This design was run with modified .lib files in place of the original ASAP7 PDK's. Gate delays, capacitances and power were changed (see the excerpt below), so these are not the results of the original ASAP7. The PDK's .lef, .gds and wire RC files are unchanged.

===== config.mk =====
export PLATFORM = asap7
export DESIGN_NAME = glb_arb
export DESIGN_NICKNAME = d
export VERILOG_FILES = /design/src/rtl/glb_pkg.sv /design/src/rtl/rr_arb.sv /design/src/rtl/glb_arb.sv
export SDC_FILE = /design/constraint.sdc
export NUM_CORES = 1
export LEC_CHECK = 0
export ABC_AREA = 1
export ABC_CLOCK_PERIOD_IN_PS = 639
export BUFFER_PORTS_ARGS = -buffer_cell BUFx4_ASAP7_75t_R
export CORE_MARGIN = 1.5
export CORE_UTILIZATION = 40
export CORNER = TC
export DETAILED_ROUTE_END_ITERATION = 10
export PLACE_DENSITY = 0.7
export SLEW_MARGIN = 0
export SYNTH_ARGS = -nofsm -noshare
export SYNTH_HDL_FRONTEND = slang
export SYNTH_HIERARCHICAL = 1
export SYNTH_MINIMUM_KEEP_SIZE = 0
export SYNTH_SLANG_ARGS = --single-unit
export TC_NLDM_LIB_FILES = /design/modified/asap7sc7p5t_AO_RVT_TT_nldm_211120.lib /design/modified/asap7sc7p5t_INVBUF_RVT_TT_nldm_220122.lib /design/modified/asap7sc7p5t_OA_RVT_TT_nldm_211120.lib /design/modified/asap7sc7p5t_SIMPLE_RVT_TT_nldm_211120.lib /design/modified/asap7sc7p5t_SEQ_RVT_TT_nldm_220123.lib

===== constraint.sdc =====
# times in ps, capacitances in fF
create_clock -name clk -period 639 [get_ports clk]
set_input_delay 127.8 -clock clk [delete_from_list [all_inputs] [get_ports clk]]
set_output_delay 127.8 -clock clk [all_outputs]
set_load 2 [all_outputs]

===== src/rtl/glb_pkg.sv =====
// Shared types and width helpers for the global-buffer burst arbiter.
package glb_pkg;

    typedef enum logic {
        IDLE  = 1'b0,
        BURST = 1'b1
    } state_t;

    localparam int MAX_BURST_DEF = 16;

    // Length field must hold MAX_BURST itself, hence the extra bit.
    function automatic int calc_len_width(input int max_burst);
        return $clog2(max_burst) + 1;
    endfunction

    // Index width for a requester vector; never narrower than one bit.
    function automatic int calc_ptr_width(input int num_req);
        return (num_req > 1) ? $clog2(num_req) : 1;
    endfunction

endpackage


===== src/rtl/rr_arb.sv =====
// Round-robin winner search: first asserted request at or after ptr, wrapping.
module rr_arb #(
    parameter int NUM_REQ = 4,
    parameter int PTR_W   = 2
) (
    input  logic [NUM_REQ-1:0] req,
    input  logic [PTR_W-1:0]   ptr,
    output logic [NUM_REQ-1:0] gnt,
    output logic [PTR_W-1:0]   idx
);

    int   pos;
    logic found;

    // Scan requesters starting from ptr; the first hit wins.
    always_comb begin
        gnt   = '0;
        idx   = '0;
        found = 1'b0;
        pos   = 0;
        for (int i = 0; i < NUM_REQ; i++) begin
            pos = (int'(ptr) + i) % NUM_REQ;
            if (!found && req[PTR_W'(pos)]) begin
                found             = 1'b1;
                gnt[PTR_W'(pos)]  = 1'b1;
                idx               = PTR_W'(pos);
            end
        end
    end

endmodule


===== src/rtl/glb_arb.sv =====
// Global-buffer burst arbiter: grants one PE-row requester at a time, streams
// its burst of buffer reads and returns the data beats to that requester.
//
//  state | meaning
//  ------+-------------------------------------------------------------
//  IDLE  | no burst running; req_ready offered to the round-robin winner
//  BURST | issuing one buffer read per cycle for the latched burst
module glb_arb
    import glb_pkg::*;
#(
    parameter  int DATA_WIDTH = 16,
    parameter  int NUM_REQ    = 4,
    parameter  int ADDR_WIDTH = 10,
    parameter  int MAX_BURST  = MAX_BURST_DEF,
    localparam int LEN_WIDTH  = calc_len_width(MAX_BURST),
    localparam int PTR_W      = calc_ptr_width(NUM_REQ)
) (
    input  logic                                 clk,
    input  logic                                 rstn,
    input  logic [NUM_REQ-1:0]                   req_valid,
    output logic [NUM_REQ-1:0]                   req_ready,
    input  logic [NUM_REQ-1:0][ADDR_WIDTH-1:0]   req_addr,
    input  logic [NUM_REQ-1:0][LEN_WIDTH-1:0]    req_len,
    output logic                                 buf_rd_en,
    output logic [ADDR_WIDTH-1:0]                buf_rd_addr,
    input  logic [DATA_WIDTH-1:0]                buf_rd_data,
    output logic [NUM_REQ-1:0]                   rsp_valid,
    output logic [DATA_WIDTH-1:0]                rsp_data,
    output logic                                 rsp_last,
    output logic                                 busy
);

    localparam logic [LEN_WIDTH-1:0] MAX_LEN = LEN_WIDTH'(MAX_BURST);

    state_t                state;
    logic [PTR_W-1:0]      ptr;
    logic [PTR_W-1:0]      owner;
    logic [LEN_WIDTH-1:0]  cnt;
    logic [DATA_WIDTH-1:0] data_hold;

    logic [NUM_REQ-1:0]    gnt;
    logic [PTR_W-1:0]      win_idx;
    logic [LEN_WIDTH-1:0]  sel_len;
    logic [LEN_WIDTH-1:0]  eff_len;
    logic [ADDR_WIDTH-1:0] sel_addr;
    logic [PTR_W-1:0]      ptr_next;
    logic                  accept;

    rr_arb #(
        .NUM_REQ (NUM_REQ),
        .PTR_W   (PTR_W)
    ) u_rr_arb (
        .req (req_valid),
        .ptr (ptr),
        .gnt (gnt),
        .idx (win_idx)
    );

    // Offer and acceptance decode for the current winner.
    always_comb begin
        req_ready = (rstn && state == IDLE) ? gnt : '0;
        accept    = (state == IDLE) && (|req_valid);
        sel_len   = req_len[win_idx];
        sel_addr  = req_addr[win_idx];
        eff_len   = (sel_len > MAX_LEN) ? MAX_LEN : sel_len;
        ptr_next  = (win_idx == PTR_W'(NUM_REQ - 1)) ? '0 : win_idx + PTR_W'(1);
    end

    // Burst sequencer: latches the winning request and walks its read addresses.
    // cnt always holds the number of reads left including the current one.
    always_ff @(posedge clk or negedge rstn) begin
        if (!rstn) begin
            state       <= IDLE;
            ptr         <= '0;
            owner       <= '0;
            cnt         <= '0;
            buf_rd_en   <= 1'b0;
            buf_rd_addr <= '0;
        end else begin
            case (state)
                IDLE: begin
                    buf_rd_en <= 1'b0;
                    if (accept) begin
                        ptr <= ptr_next;
                        // Zero-length requests are consumed without any read.
                        if (eff_len != '0) begin
                            state       <= BURST;
                            owner       <= win_idx;
                            cnt         <= eff_len;
                            buf_rd_en   <= 1'b1;
                            buf_rd_addr <= sel_addr;
                        end
                    end
                end
                BURST: begin
                    if (cnt == LEN_WIDTH'(1)) begin
                        state     <= IDLE;
                        buf_rd_en <= 1'b0;
                    end else begin
                        buf_rd_addr <= buf_rd_addr + ADDR_WIDTH'(1);
                        cnt         <= cnt - LEN_WIDTH'(1);
                    end
                end
                default: begin
                    state     <= IDLE;
                    buf_rd_en <= 1'b0;
                end
            endcase
        end
    end

    // Response beat strobes trail each read by one cycle; data_hold keeps the
    // last beat so rsp_data stays put between bursts.
    always_ff @(posedge clk or negedge rstn) begin
        if (!rstn) begin
            rsp_valid <= '0;
            rsp_last  <= 1'b0;
            data_hold <= '0;
        end else begin
            rsp_valid <= buf_rd_en ? (NUM_REQ'(1) << owner) : '0;
            rsp_last  <= buf_rd_en && (cnt == LEN_WIDTH'(1));
            if (|rsp_valid) begin
                data_hold <= buf_rd_data;
            end
        end
    end

    // The buffer output is already registered inside the SRAM, so the beat is
    // passed straight through while valid to keep read-to-response at one cycle.
    always_comb begin
        rsp_data = (|rsp_valid) ? buf_rd_data : data_hold;
        busy     = (state == BURST);
    end

endmodule


===== asap7_excerpts/config.mk =====
# Excerpt of asap7/config.mk
# The design's config.mk overrides what is set with ?=.
export DONT_USE_CELLS          = *x1p*_ASAP7* *xp*_ASAP7*
export DONT_USE_CELLS          += SDF* ICG*
export IO_PLACER_H             ?= M4
export IO_PLACER_V             ?= M5
export PLACE_DENSITY ?= 0.60
export MIN_ROUTING_LAYER       ?= M2
export MIN_CLK_ROUTING_LAYER   ?= M4
export MAX_ROUTING_LAYER       ?= M7

===== asap7_excerpts/tech.lef =====
# Excerpt of asap7/lef/asap7_tech_1x_201209.lef
LAYER M1
  TYPE ROUTING ;
  DIRECTION VERTICAL ;
  PITCH 0.036 ;
  WIDTH 0.018 ;
END M1
LAYER M2
  TYPE ROUTING ;
  DIRECTION HORIZONTAL ;
  WIDTH 0.018 ;
  PITCH 0.045 0.036 ;
END M2
LAYER M3
  TYPE ROUTING ;
  DIRECTION VERTICAL ;
  PITCH 0.036 ;
  WIDTH 0.018 ;
END M3
LAYER M4
  TYPE ROUTING ;
  DIRECTION HORIZONTAL ;
  PITCH 0.048 ;
  WIDTH 0.024 ;
END M4
LAYER M5
  TYPE ROUTING ;
  DIRECTION VERTICAL ;
  PITCH 0.048 ;
  WIDTH 0.024 ;
END M5
LAYER M6
  TYPE ROUTING ;
  DIRECTION HORIZONTAL ;
  PITCH 0.064 ;
  WIDTH 0.032 ;
END M6
LAYER M7
  TYPE ROUTING ;
  DIRECTION VERTICAL ;
  PITCH 0.064 ;
  WIDTH 0.032 ;
  TYPE ROUTING ;
  DIRECTION VERTICAL ;
END M7
# Excerpt of asap7/lef/asap7sc7p5t_28_R_1x_220121a.lef
SITE asap7sc7p5t
  CLASS CORE ;
  SIZE 0.054 BY 0.270 ;
END asap7sc7p5t

===== asap7_excerpts/setRC.tcl =====
# Excerpt of asap7/setRC.tcl
# kohm/um and fF/um, for estimates until the routed wires are extracted.
set_layer_rc -layer M2 -resistance 4.62311E-02 -capacitance 1.84542E-01
set_layer_rc -layer M3 -resistance 3.63251E-02 -capacitance 1.53955E-01
set_layer_rc -layer M4 -resistance 2.03083E-02 -capacitance 1.89434E-01
set_layer_rc -layer M5 -resistance 1.93005E-02 -capacitance 1.71593E-01
set_layer_rc -layer M6 -resistance 1.18619E-02 -capacitance 1.76146E-01
set_layer_rc -layer M7 -resistance 1.25311E-02 -capacitance 1.47030E-01
set_wire_rc -signal -resistance 3.23151E-02 -capacitance 1.73323E-01
set_wire_rc -clock -resistance 5.13971E-02 -capacitance 1.44549E-01

===== asap7_excerpts/modified/cells.lib =====
/* modified .lib: these are not the original PDK's values */
/* Excerpt of the modified library that the flow read. It holds, for a selection of cell families,
   the type with the most instances after synthesis of the first run. Some cells of the worst setup
   path after synthesis of the first run are included. Some of that path's arcs have their delay
   table, with only the index points near the path's slews and loads. Where several tables fit an
   arc's edges, the slowest sets its delay; tables that set no delay on this path are left out.
   Further tables are examples, with their first few index points only. Units and nominal
   conditions, the same in each file, are given once. Everything else is left out. */
/* /design/modified/asap7sc7p5t_AO_RVT_TT_nldm_211120.lib (modified) */
library (asap7sc7p5t_AO_RVT_TT_nldm_211120) {
  delay_model : table_lookup;
  capacitive_load_unit (1,ff);
  leakage_power_unit : "1pW";
  time_unit : "1ps";
  voltage_unit : "1V";
  nom_voltage : 0.7;
  lu_table_template (delay_template_7x7_x1) {
    variable_1 : input_net_transition;
    variable_2 : total_output_net_capacitance;
  }
  cell (AO21x1_ASAP7_75t_R) {
    area : 0.08748;
    leakage_power () {
      value : 92.2131;
    }
    pin (Y) {
      direction : output;
      function : "(A1 * A2) + (B)";
      timing () {
        related_pin : "A1";
        timing_sense : positive_unate;
        timing_type : combinational;
        cell_rise (delay_template_7x7_x1) {
          index_1 ("5, 10, 20");
          index_2 ("0.72, 1.44, 2.88");
          values ( \
            "20.5308, 24.5604, 31.8827", \
            "21.895, 25.9227, 33.2383", \
            "24.4009, 28.4328, 35.7633" \
          );
        }
      }
    }
    pin (A1) {
      direction : input;
      capacitance : 0.589387;
    }
    pin (A2) {
      direction : input;
      capacitance : 0.604221;
    }
    pin (B) {
      direction : input;
      capacitance : 0.604981;
    }
  }
}
/* /design/modified/asap7sc7p5t_INVBUF_RVT_TT_nldm_220122.lib (modified) */
library (asap7sc7p5t_INVBUF_RVT_TT_nldm_211120) {
  lu_table_template (delay_template_7x7_x1) {
    variable_1 : input_net_transition;
    variable_2 : total_output_net_capacitance;
  }
  cell (BUFx12f_ASAP7_75t_R) {
    area : 0.26244;
    pin (Y) {
      direction : output;
      function : "A";
      timing () {
        related_pin : "A";
        timing_sense : positive_unate;
        timing_type : combinational;
        cell_fall (delay_template_7x7_x1) {
          index_1 ("5, 10, 20, 40");
          index_2 ("11.52, 23.04");
          values ( \
            "19.172, 23.2277", \
            "21.1029, 25.1787", \
            "24.7001, 28.7476", \
            "30.9256, 35.085" \
          );
        }
      }
    }
    pin (A) {
      direction : input;
      capacitance : 2.85831;
    }
  }
  cell (BUFx2_ASAP7_75t_R) {
    area : 0.0729;
    leakage_power () {
      value : 84.5841;
    }
    pin (Y) {
      direction : output;
      function : "A";
    }
    pin (A) {
      direction : input;
      capacitance : 0.65182;
    }
  }
  cell (INVx1_ASAP7_75t_R) {
    area : 0.04374;
    leakage_power () {
      value : 45.0197;
    }
    pin (Y) {
      direction : output;
      function : "!A";
    }
    pin (A) {
      direction : input;
      capacitance : 0.551736;
    }
  }
  cell (INVx2_ASAP7_75t_R) {
    area : 0.05832;
    pin (Y) {
      direction : output;
      function : "!A";
      timing () {
        related_pin : "A";
        timing_sense : negative_unate;
        timing_type : combinational;
        cell_rise (delay_template_7x7_x1) {
          index_1 ("10, 20");
          index_2 ("1.44, 2.88");
          values ( \
            "7.36862, 9.95679", \
            "9.85292, 13.1891" \
          );
        }
      }
    }
    pin (A) {
      direction : input;
      capacitance : 1.0616;
    }
  }
}
/* /design/modified/asap7sc7p5t_OA_RVT_TT_nldm_211120.lib (modified) */
library (asap7sc7p5t_OA_RVT_TT_nldm_211120) {
  lu_table_template (delay_template_7x7_x1) {
    variable_1 : input_net_transition;
    variable_2 : total_output_net_capacitance;
  }
  power_lut_template (power_template_7x7_x1) {
    variable_1 : input_transition_time;
    variable_2 : total_output_net_capacitance;
  }
  cell (OA21x2_ASAP7_75t_R) {
    area : 0.10206;
    pin (Y) {
      direction : output;
      function : "(A1 * B) + (A2 * B)";
      timing () {
        related_pin : "A2";
        timing_sense : positive_unate;
        timing_type : combinational;
        cell_rise (delay_template_7x7_x1) {
          index_1 ("10, 20, 40, 80");
          index_2 ("1.44, 2.88, 5.76");
          values ( \
            "17.3475, 20.2498, 25.2742", \
            "19.8144, 22.7432, 27.7627", \
            "24.0617, 27.0307, 32.0875", \
            "29.6423, 32.6339, 37.7313" \
          );
        }
      }
    }
    pin (A1) {
      direction : input;
      capacitance : 0.571325;
    }
    pin (A2) {
      direction : input;
      capacitance : 0.602438;
    }
    pin (B) {
      direction : input;
      capacitance : 0.589834;
    }
  }
  cell (OAI21x1_ASAP7_75t_R) {
    area : 0.11664;
    leakage_power () {
      value : 106.465;
    }
    pin (Y) {
      direction : output;
      function : "(!A1 * !A2) + (!B)";
      internal_power () {
        related_pin : "B";
        when : "(!A1 * A2)";
        rise_power (power_template_7x7_x1) {
          index_1 ("5, 10");
          index_2 ("0.72, 1.44");
          values ( \
            "0.302614, 0.305865", \
            "0.2938, 0.299686" \
          );
        }
      }
    }
    pin (A1) {
      direction : input;
      capacitance : 1.14577;
    }
    pin (A2) {
      direction : input;
      capacitance : 0.981072;
    }
    pin (B) {
      direction : input;
      capacitance : 1.28821;
    }
  }
  cell (OAI22x1_ASAP7_75t_R) {
    area : 0.1458;
    pin (Y) {
      direction : output;
      function : "(!A1 * !A2) + (!B1 * !B2)";
      timing () {
        related_pin : "A1";
        timing_sense : negative_unate;
        timing_type : combinational;
        when : "(!A2 * B1 * !B2)";
        cell_fall (delay_template_7x7_x1) {
          index_1 ("5, 10, 20");
          index_2 ("0.72, 1.44");
          values ( \
            "7.26553, 8.9251", \
            "8.53927, 10.1786", \
            "10.9464, 12.7888" \
          );
        }
      }
    }
    pin (A1) {
      direction : input;
      capacitance : 1.10238;
    }
    pin (A2) {
      direction : input;
      capacitance : 1.24445;
    }
    pin (B1) {
      direction : input;
      capacitance : 1.00811;
    }
    pin (B2) {
      direction : input;
      capacitance : 1.15544;
    }
  }
}
/* /design/modified/asap7sc7p5t_SIMPLE_RVT_TT_nldm_211120.lib (modified) */
library (asap7sc7p5t_SIMPLE_RVT_TT_nldm_211120) {
  lu_table_template (delay_template_7x7_x1) {
    variable_1 : input_net_transition;
    variable_2 : total_output_net_capacitance;
  }
  power_lut_template (power_template_7x7_x1) {
    variable_1 : input_transition_time;
    variable_2 : total_output_net_capacitance;
  }
  cell (AND2x2_ASAP7_75t_R) {
    area : 0.08748;
    leakage_power () {
      value : 86.8759;
    }
    pin (Y) {
      direction : output;
      function : "(A * B)";
      timing () {
        related_pin : "A";
        timing_sense : positive_unate;
        timing_type : combinational;
        cell_rise (delay_template_7x7_x1) {
          index_1 ("5, 10");
          index_2 ("1.44, 2.88");
          values ( \
            "15.1086, 17.8946", \
            "16.0504, 18.828" \
          );
        }
      }
    }
    pin (A) {
      direction : input;
      capacitance : 0.555825;
    }
    pin (B) {
      direction : input;
      capacitance : 0.60527;
    }
  }
  cell (NAND2x1_ASAP7_75t_R) {
    area : 0.08748;
    leakage_power () {
      value : 60.2154;
    }
    pin (Y) {
      direction : output;
      function : "(!A) + (!B)";
      internal_power () {
        related_pin : "B";
        rise_power (power_template_7x7_x1) {
          index_1 ("5, 10, 20");
          index_2 ("0.72, 1.44, 2.88");
          values ( \
            "0.14736, 0.153222, 0.15797", \
            "0.141563, 0.146156, 0.151468", \
            "0.135828, 0.139322, 0.144616" \
          );
        }
      }
    }
    pin (A) {
      direction : input;
      capacitance : 0.940674;
    }
    pin (B) {
      direction : input;
      capacitance : 0.940814;
    }
  }
  cell (NAND3x1_ASAP7_75t_R) {
    area : 0.16038;
    pin (Y) {
      direction : output;
      function : "(!A) + (!B) + (!C)";
      timing () {
        related_pin : "A";
        timing_sense : negative_unate;
        timing_type : combinational;
        cell_fall (delay_template_7x7_x1) {
          index_1 ("20, 40, 80");
          index_2 ("0.72, 1.44, 2.88");
          values ( \
            "8.64936, 10.8958, 14.5935", \
            "10.7232, 13.8207, 18.7258", \
            "12.943, 17.0725, 23.7973" \
          );
        }
      }
      timing () {
        related_pin : "C";
        timing_sense : negative_unate;
        timing_type : combinational;
        cell_fall (delay_template_7x7_x1) {
          index_1 ("5, 10, 20");
          index_2 ("0.72, 1.44, 2.88");
          values ( \
            "7.36704, 9.0405, 12.3543", \
            "8.37163, 10.0585, 13.3824", \
            "9.77957, 11.6105, 15.0618" \
          );
        }
      }
    }
    pin (A) {
      direction : input;
      capacitance : 1.2289;
    }
    pin (B) {
      direction : input;
      capacitance : 1.19731;
    }
    pin (C) {
      direction : input;
      capacitance : 1.1476;
    }
  }
  cell (NOR2x1_ASAP7_75t_R) {
    area : 0.08748;
    leakage_power () {
      value : 45.9552;
    }
    pin (Y) {
      direction : output;
      function : "(!A * !B)";
    }
    pin (A) {
      direction : input;
      capacitance : 1.16158;
    }
    pin (B) {
      direction : input;
      capacitance : 1.17993;
    }
  }
  cell (NOR2x2_ASAP7_75t_R) {
    area : 0.1458;
    pin (Y) {
      direction : output;
      function : "(!A * !B)";
      timing () {
        related_pin : "B";
        timing_sense : negative_unate;
        timing_type : combinational;
        cell_rise (delay_template_7x7_x1) {
          index_1 ("20, 40, 80");
          index_2 ("2.88, 5.76");
          values ( \
            "15.5297, 21.1341", \
            "19.8808, 27.1105", \
            "25.7355, 35.5687" \
          );
        }
      }
    }
    pin (A) {
      direction : input;
      capacitance : 2.23972;
    }
    pin (B) {
      direction : input;
      capacitance : 2.37896;
    }
  }
  cell (OR2x2_ASAP7_75t_R) {
    area : 0.08748;
    leakage_power () {
      value : 124.654;
    }
    pin (Y) {
      direction : output;
      function : "(A) + (B)";
      timing () {
        related_pin : "A";
        timing_sense : positive_unate;
        timing_type : combinational;
        cell_rise (delay_template_7x7_x1) {
          index_1 ("5, 10");
          index_2 ("1.44, 2.88, 5.76");
          values ( \
            "24.8578, 29.3905, 37.4988", \
            "27.228, 31.7821, 39.8941" \
          );
        }
      }
    }
    pin (A) {
      direction : input;
      capacitance : 0.450978;
    }
    pin (B) {
      direction : input;
      capacitance : 0.46348;
    }
  }
  cell (TIEHIx1_ASAP7_75t_R) {
    area : 0.04374;
    leakage_power () {
      value : 0.868065;
    }
    pin (H) {
      direction : output;
      function : "1";
    }
  }
  cell (XOR2x2_ASAP7_75t_R) {
    area : 0.16038;
    leakage_power () {
      value : 141.184;
    }
    pin (Y) {
      direction : output;
      function : "(A * !B) + (!A * B)";
      timing () {
        related_pin : "A";
        timing_sense : positive_unate;
        timing_type : combinational;
        when : "!B";
        cell_rise (delay_template_7x7_x1) {
          index_1 ("5, 10, 20");
          index_2 ("1.44, 2.88, 5.76");
          values ( \
            "23.9652, 28.0296, 34.9953", \
            "25.2202, 29.2818, 36.2474", \
            "27.5473, 31.5899, 38.5312" \
          );
        }
      }
    }
    pin (A) {
      direction : input;
      capacitance : 1.12342;
    }
    pin (B) {
      direction : input;
      capacitance : 1.18588;
    }
  }
}
/* /design/modified/asap7sc7p5t_SEQ_RVT_TT_nldm_220123.lib (modified) */
library (asap7sc7p5t_SEQ_RVT_TT_nldm_220123) {
  lu_table_template (delay_template_7x7) {
    variable_1 : input_net_transition;
    variable_2 : total_output_net_capacitance;
  }
  power_lut_template (passive_power_template_7x1) {
    variable_1 : input_transition_time;
  }
  cell (DFFASRHQNx1_ASAP7_75t_R) {
    area : 0.37908;
    leakage_power () {
      value : 181.79;
    }
    pin (QN) {
      direction : output;
      function : "IQN";
      timing () {
        related_pin : "CLK";
        timing_sense : non_unate;
        timing_type : rising_edge;
        cell_rise (delay_template_7x7) {
          index_1 ("5, 10, 20");
          index_2 ("0.72, 1.44, 2.88");
          values ( \
            "41.0288, 45.1781, 52.0013", \
            "42.4086, 46.5565, 53.3843", \
            "45.0929, 49.2546, 56.0751" \
          );
        }
      }
    }
    pin (CLK) {
      direction : input;
      capacitance : 0.416609;
      internal_power () {
        when : "(!D * !RESETN * !SETN * !QN)";
        rise_power (passive_power_template_7x1) {
          index_1 ("5, 10, 20");
          values ( \
            "0.178899, 0.176952, 0.173683" \
          );
        }
      }
    }
    pin (D) {
      direction : input;
      capacitance : 0.505511;
    }
    pin (RESETN) {
      direction : input;
      capacitance : 0.665811;
    }
    pin (SETN) {
      direction : input;
      capacitance : 0.971505;
    }
    ff (IQN,IQNN) {
      clear : "!SETN";
      clocked_on : "CLK";
      next_state : "!D";
      preset : "!RESETN";
    }
  }
}

Results with the modified .lib:
* Use of the excerpt's cells after synthesis of the first run *
cells by type
  cell type         number  area (um^2)
  OAI21x1           63      7.348
  NAND2x1           46      4.024
  INVx1             45      1.968
  DFFASRHQNx1       42      15.921
  OA21x2            24      2.449
  NAND3x1           23      3.689
  NOR2x1            18      1.575
  OR2x2             17      1.487
  BUFx2             13      0.948
  AND2x2            11      0.962
  AO21x1            9       0.787
  INVx2             9       0.525
  OAI22x1           7       1.021
  XOR2x2            4       0.642
  NOR2x2            4       0.583
  BUFx12f           3       0.787
  TIEHIx1           1       0.044
  other types (15)  55      6.313
  all cells         394     51.074

* Slew, load and delay along the worst setup path after synthesis of the first run *
No wires, ideal clock.

start of the path
  path kind = input-to-reg
  input arrival = 127.8 ps

arcs
  cell type  pins   transitions  input transition (ps)  load capacitance (fF)  arc delay (ps)
  NAND2x1    A->Y   fall->rise   0.0                    3.45                   16.1
  NAND3x1    A->Y   rise->fall   30.3                   1.94                   13.9
  NAND2x2    B->Y   fall->rise   18.0                   3.51                   14.3
  OAI21x1    B->Y   rise->fall   19.0                   5.39                   20.7
  NOR2x2     B->Y   fall->rise   30.7                   4.10                   20.6
  NAND2x2    B->Y   rise->fall   26.4                   1.96                   10.2
  OAI21x1    A2->Y  fall->rise   11.6                   7.08                   29.2
  INVx4      A->Y   rise->fall   53.4                   5.21                   16.3
  BUFx12f    A->Y   fall->fall   18.2                   12.32                  24.3
  OAI21x1    A2->Y  fall->rise   13.2                   1.09                   11.0
  OAI22x1    A1->Y  rise->fall   14.1                   1.06                   10.3
  INVx2      A->Y   fall->rise   12.3                   2.29                   9.6
  NAND3x1    C->Y   rise->fall   11.6                   0.98                   9.2
  OAI21x1    A2->Y  fall->rise   10.3                   3.82                   18.9
  BUFx4f     A->Y   rise->rise   31.7                   11.08                  34.4
  OA21x2     A2->Y  rise->rise   29.4                   0.51                   19.9

end of the path
  data arrival time = 406.7 ps
  required time = 624.2 ps
  path slack = 217.4 ps

Results with the modified .lib:
==> metrics.yaml, run 1 <==
status: "complete, no violations"
area_growth_pct: 28.7
drive_gt1_share_pct: 42.1
async_flop_share_pct: 100
cp_slowest_cell: "BUFx3"
start_util_pct: 40.9
firstDrtPassIters: 3
grt_max_degree: 47
reg2reg_to: "owner[1]"
cp.required_ps: 684
ctsLongestPathBuffers: 2
cts_setup_buffers: 0
grt_pass1_wl_mm: 1.83
ys_top_cells_by_count: "OAI21x1 (63), NAND2x1 (46), INVx1 (45), DFFASRHQNx1 (42), OA21x2 (24)"
synth_cells: 394
io_buffers: 116
r2r_start: "ptr[1]"
hold_viol_final: 0
cap_violations: 0
holdPathStages: 1
min_path_type: "reg -> reg"
post_cts_resized: 0
die_y_um: 14.3
fillers: 666
rrSetupSlack_ps: 136
tightest_slew_ps: 197
fin_util_pct: 52.6
crit_path_max_incr_delay_ps: 56
period_needed_ps: 503
max_clock_freq_mhz: 1990
hp-start: "buf_rd_en"
drc: 0
synth_top_area_share_pct: 31.2
cts_sinks: 42
drt-initial-drc-count: 92
crit_top_cell: "OAI21x1"
crit_path_end_kind: "flop"
finalSetupViolCount: 0
ys_warn_count: 33
final_nets: 623
ys.flop_type: "DFFASRHQNx1"
netlist-cell-type-count: 32
chipWidth_um: 14.3
worstPathCellList: "INVx1, INVx8, NAND2x2, AND2x4, NOR2x2, OAI21x1, NOR2x2, NAND2x2, OAI21x1, BUFx3, OAI21x1, OAI22x1, INVx1, NAND2x1, OAI21x1, BUFx3, OA21x2"
final_antenna_net_count: 0
yosysSeqAreaShare_pct: 31.2
ys_ff_latch: 42
htreeDepth: 2
netlist_top_cells_area: "DFFASRHQNx1 (31%), OAI21x1 (14%), NAND2x1 (7.9%)"
multi_input_comb_area_um2: 29.7
dp_slack_ps: 98.6
clk_pin_slew_ps: 23
drv_slew: 0
insertion_delay_ps: 59
slew_headroom_pct: 38.3
grt_overflow: 0
finalWeightedCongestion: 0.543
numCtsBuffers: 5
num_rows: 41
io_pins: 119
setup_tns_ps: 0
synth_top_area_cell: "DFFASRHQNx1"
wl_mm: 1.12
synth.most_common_cell: "OAI21x1"
wl_per_cell_um: 1.80
grt_pass1_vias: 3640
cp-start-kind: "flop"
hold_path_end: "buf_rd_en"
setup_ws_ps: 136
rsz0062_at_grt: "false"
synth_area_per_cell_um2: 0.130
num_antenna_cells: 0
worstPathMaxFanout: 25
dp_hpwl_um: 928
grt_use_total_pct: 6.68
arrival_ps: 548
fin_crit_sh_pct: 78.7
coreArea_um2: 125
crit_type: "reg -> reg"
cts_hold_buf: 0
netlist_area_um2: 51.1
drt-vias-per-instance: 6.15
die_area_um2: 204
register_area_um2: 15.9
vias: 3838
worstRegToRegCells: 17
fin_skew_ps: 3.15
cts_root_buf: "BUFx4"
tritoncts: "built"
## flip-flops by register name, indices dropped and copies added (netlist names)
name and flops:
cnt 5, rsp_last 1, buf_rd_en 1, buf_rd_addr 10, owner 2, rsp_valid 4
data_hold 16, ptr 2, busy 1
## cells in the final DEF (no fill, tap or decap)
cell type / n
OAI21x1: 63
AND2x4: 2
AND5x1: 1
NAND2x2: 9
BUFx5: 1
INVx4: 1
OR2x2: 17
NOR2x1: 18
NOR2x2: 4
INVx1: 45
TIEHIx1: 42
OA21x2: 24
INVx3: 3
NAND2x1: 46
OAI22x1: 7
XOR2x2: 4
AO21x1: 9
AND2x2: 11
BUFx4: 121
BUFx3: 5
NOR3x1: 1
DFFASRHQNx1: 42
NAND3x1: 23
OA211x2: 16
AND3x1: 11
INVx2: 9
AND4x1: 2
OR3x1: 2
INVx8: 1
TIELOx1: 2
## stage by stage
stage	hold slack [ps]	cells	instance area, µm²
after global routing	46.2	624	65.7
after detailed placement	45.1	616	65.0
after floorplan	42.8	436	52.9
after CTS	44.4	624	65.7
after global placement	44.2	616	65.0
final	44.3	624	65.7
## cell type report
cell class,instances,area share [%]
clock inverter,2,0.222
clock buffer,6,0.954
tie,44,2.93
tap,82,3.64
sequential,42,24.2
multi-input combinational,270,45.1
timing repair buffer,121,18.7
inverter,57,4.26
## logic make-up (layout without fill, tap and decap cells)
| group | after synthesis | count (layout) | synth area share (%) |
|---|---|---|---|
| buffers and inverters | 80 | 186 | 10.6 |
| flip-flops | 42 | 42 | 31.2 |
| other | 2 | 44 | 0.171 |
| AO/OA/AOI/OAI | 119 | 119 | 26.4 |
| AND/OR/NAND/NOR | 147 | 147 | 30.4 |
| XOR/XNOR | 4 | 4 | 1.26 |
## worst max-delay path: cells and delay by family, from the launching register on
| family | cells | cell delay, ps |
|---|---|---|
| AOI/OAI and AO/OA | 6 | 142 |
| buffers and inverters | 5 | 187 |
| DFF | 1 | 54 |
| and+or+nand+nor | 6 | 93 |
## routing by layer
metal	part of all wire, %	global-route usage, %	wire length (µm)	vias to the layer above
M1	-	-	-	1535
M4	12	3.69	140	37
M2	42	15.7	476	2053
M6	0	0	0	0
M7	0	0	0	-
M5	2.8	1.85	32	0
M3	42	11.7	474	213
## worst max path at each step
| stage | start | end | slack (ps) |
|---|---|---|---|
| global placement | req_valid[0] | owner[1] | 109 |
| floorplan | req_valid[0] | owner[0] | 217 |
| finish | ptr[1] | owner[1] | 136 |
| detailed placement | req_valid[0] | owner[1] | 99 |
| CTS | ptr[0] | owner[1] | 139 |
| global route | ptr[0] | owner[1] | 113 |
Power of run 1 is left out: the tool's default activity adds up to more than one toggle a clock period on the data nets, which glitch-free logic cannot reach.
==> inputs of run 2 (changes only) <==
Settings changed: ABC_CLOCK_PERIOD_IN_PS 639 to 520.
Clock period 639 ps to 520 ps, I/O delays scaled along.
Results with the modified .lib:
==> run 2 against run 1 <==
Count of clock-buffer cells in the layout increased by 1; via count shrank 0.60%; first-iteration DRC count decreased by 48%; fmax is 3.4% higher; register-to-register slack got worse by 100 ps; sequential share of layout area barely moved; final area is 0.13% higher; worst hold slack worse by 0.054 ps; final cell count is 0.16% lower.
==> metrics.yaml, run 2 (synthesis results as in run 1) <==
routed-wl-m3_um: 462  # -2.5%
die_y_um: 14.3  # unchanged
mostFrequentLayoutCell: "BUFx4"
holdPathStages: 1  # unchanged
drc: 0  # unchanged
top_regs: "data_hold x16, buf_rd_addr x10, cnt x5"
drive_gt1_share_pct: 42.0  # -0.11 points
cap_violations: 0  # unchanged
crit_path_max_incr_delay_ps: 54  # -2 ps
slew_headroom_pct: 37.3  # -0.96 points
num_antenna_cells: 0  # unchanged
die_area_um2: 204  # unchanged
drv_slew: 0  # unchanged
r2r_start: "ptr[0]"
firstDrtPassIters: 3  # unchanged
ctsLongestPathBuffers: 2  # unchanged
cts_setup_buffers: 0  # unchanged
final_antenna_net_count: 0  # unchanged
insertion_delay_ps: 59  # about the same
fin_skew_ps: 3.64  # +0.495 ps
rrSetupSlack_ps: 34  # -103 ps
crit_type: "reg -> reg"
tightest_slew_ps: 201  # +3.08 ps
cp.required_ps: 565  # -119 ps
cts_sinks: 42  # unchanged
grt_use_total_pct: 6.59  # -0.094 points
wl_mm: 1.10  # -1.7%
max_clock_freq_mhz: 2060  # +3.4%
chipWidth_um: 14.3  # unchanged
area_growth_pct: 28.9
crit_path_end_kind: "flop"
period_needed_ps: 486  # -16.4 ps
reg2reg_to: "owner[0]"
clk_pin_slew_ps: 23  # about the same
largest_reg_flops: 16  # unchanged
min_path_type: "reg -> reg"
worstPathMaxFanout: 18  # -28%
coreArea_um2: 125  # unchanged
fillers: 682  # +2.4%
finalSetupViolCount: 0  # unchanged
tritoncts: "built"
io_buffers: 116  # unchanged
hp-start: "buf_rd_en"
grt_pass1_wl_mm: 1.81  # -1.5%
dp_slack_ps: 39.4  # -59.2 ps
crit_top_cell: "NAND2x1"
rsz0062_at_grt: "false"
io_pins: 119  # unchanged
m2_length_um: 473  # -0.63%
finalWeightedCongestion: 0.548  # +0.92%
cp-start-kind: "flop"
worstPathCellList: "INVx1, INVx2, NAND2x1, NAND3x1, NAND2x2, OAI21x1, NOR2x2, NAND2x1, NAND3x1, BUFx3, OAI21x1, OAI22x1, INVx1, NAND2x1, OAI21x1, BUFx6f, NAND2x1, OA21x2"
cp_slowest_cell: "INVx1"
start_util_pct: 40.9  # unchanged
drt-vias-per-instance: 6.12  # -0.44%
numCtsBuffers: 5  # unchanged
num_rows: 41  # unchanged
dp_hpwl_um: 912  # -1.7%
grt_overflow: 0  # unchanged
post_dp_cell_area_um2: 65.1  # +0.18%
final_cell_mix: "BUFx4 (121), OAI21x1 (63), NAND2x1 (46)"
grt_pass1_vias: 3582  # -1.6%
m4_length_um: 138  # -1.4%
setup_ws_ps: 33.6  # -103 ps
top_register: "data_hold"
arrival_ps: 532  # -16 ps
cts_root_buf: "BUFx4"
cts_hold_buf: 0  # unchanged
vias: 3815  # -0.60%
worstRegToRegCells: 18  # +1
stdcell_area_um2: 65.8  # +0.13%
hold_viol_final: 0  # unchanged
drt-initial-drc-count: 48  # -48%
fin_crit_sh_pct: 93.5  # +15 points
wl_per_cell_um: 1.77  # -1.5%
htreeDepth: 2  # unchanged
setup_tns_ps: 0  # unchanged
final_nets: 623  # unchanged
hold_path_end: "buf_rd_en"
post_cts_resized: 0  # unchanged
status: "complete, no violations"
grt_max_degree: 47  # unchanged
run 2: changes by cell type in the layout (fill, tap and decap cells not counted):
cell | previous run | this run
BUFx3 | 5 | 3
BUFx4f | 0 | 2
BUFx5 | 1 | 0
BUFx6f | 0 | 2
INVx3 | 3 | 1
run 2: worst max path at each step:
stage                             from        to  cells after the start
after floorplan           req_valid[0]  owner[0]                     16
after global placement    req_valid[0]  owner[0]                     17
after detailed placement        ptr[0]  owner[1]                     18
after CTS                       ptr[0]  owner[1]                     18
after global routing            ptr[0]  owner[1]                     18
final                           ptr[0]  owner[0]                     18
run 2: worst max-delay path, delay by kind of cell (launching register included):
kind,cells,cell delay (ps)
AND/OR/NAND/NOR,8,150
flip-flops,1,46
buffers and inverters,5,178
AO/OA/AOI/OAI,5,88
run 2: cell type report:
cell class	count	area, µm²	share of cell area, %
Clock buffer	7	0.744	1.13
Multi-Input combinational cell	270	29.7	45.0
Tap cell	82	2.39	3.63
Inverter	57	2.80	4.25
Sequential cell	42	15.9	24.2
Tie cell	44	1.92	2.92
Timing Repair Buffer	121	12.4	18.8
run 2: stage by stage:
stage	utilization (%)	hold slack, ps	instances
6_report	52.7	44.3	623
3_5_place_dp	52.1	44.7	616
4_1_cts	52.7	44.8	623
5_1_grt	52.7	46.2	623
3_3_place_gp	52.1	44.1	616
2_1_floorplan	-	42.8	436
run 2: per-layer routing:
layer / vias up / GRT usage (%) / part of all wire [%]
M7: - / 0 / 0
M6: 0 / 0 / 0
M5: 0 / 1.71 / 2.6
M4: 33 / 3.73 / 13
M3: 212 / 11.4 / 42
M2: 2036 / 15.6 / 43
M1: 1534 / - / -
Power of run 2 is left out for the same reason.
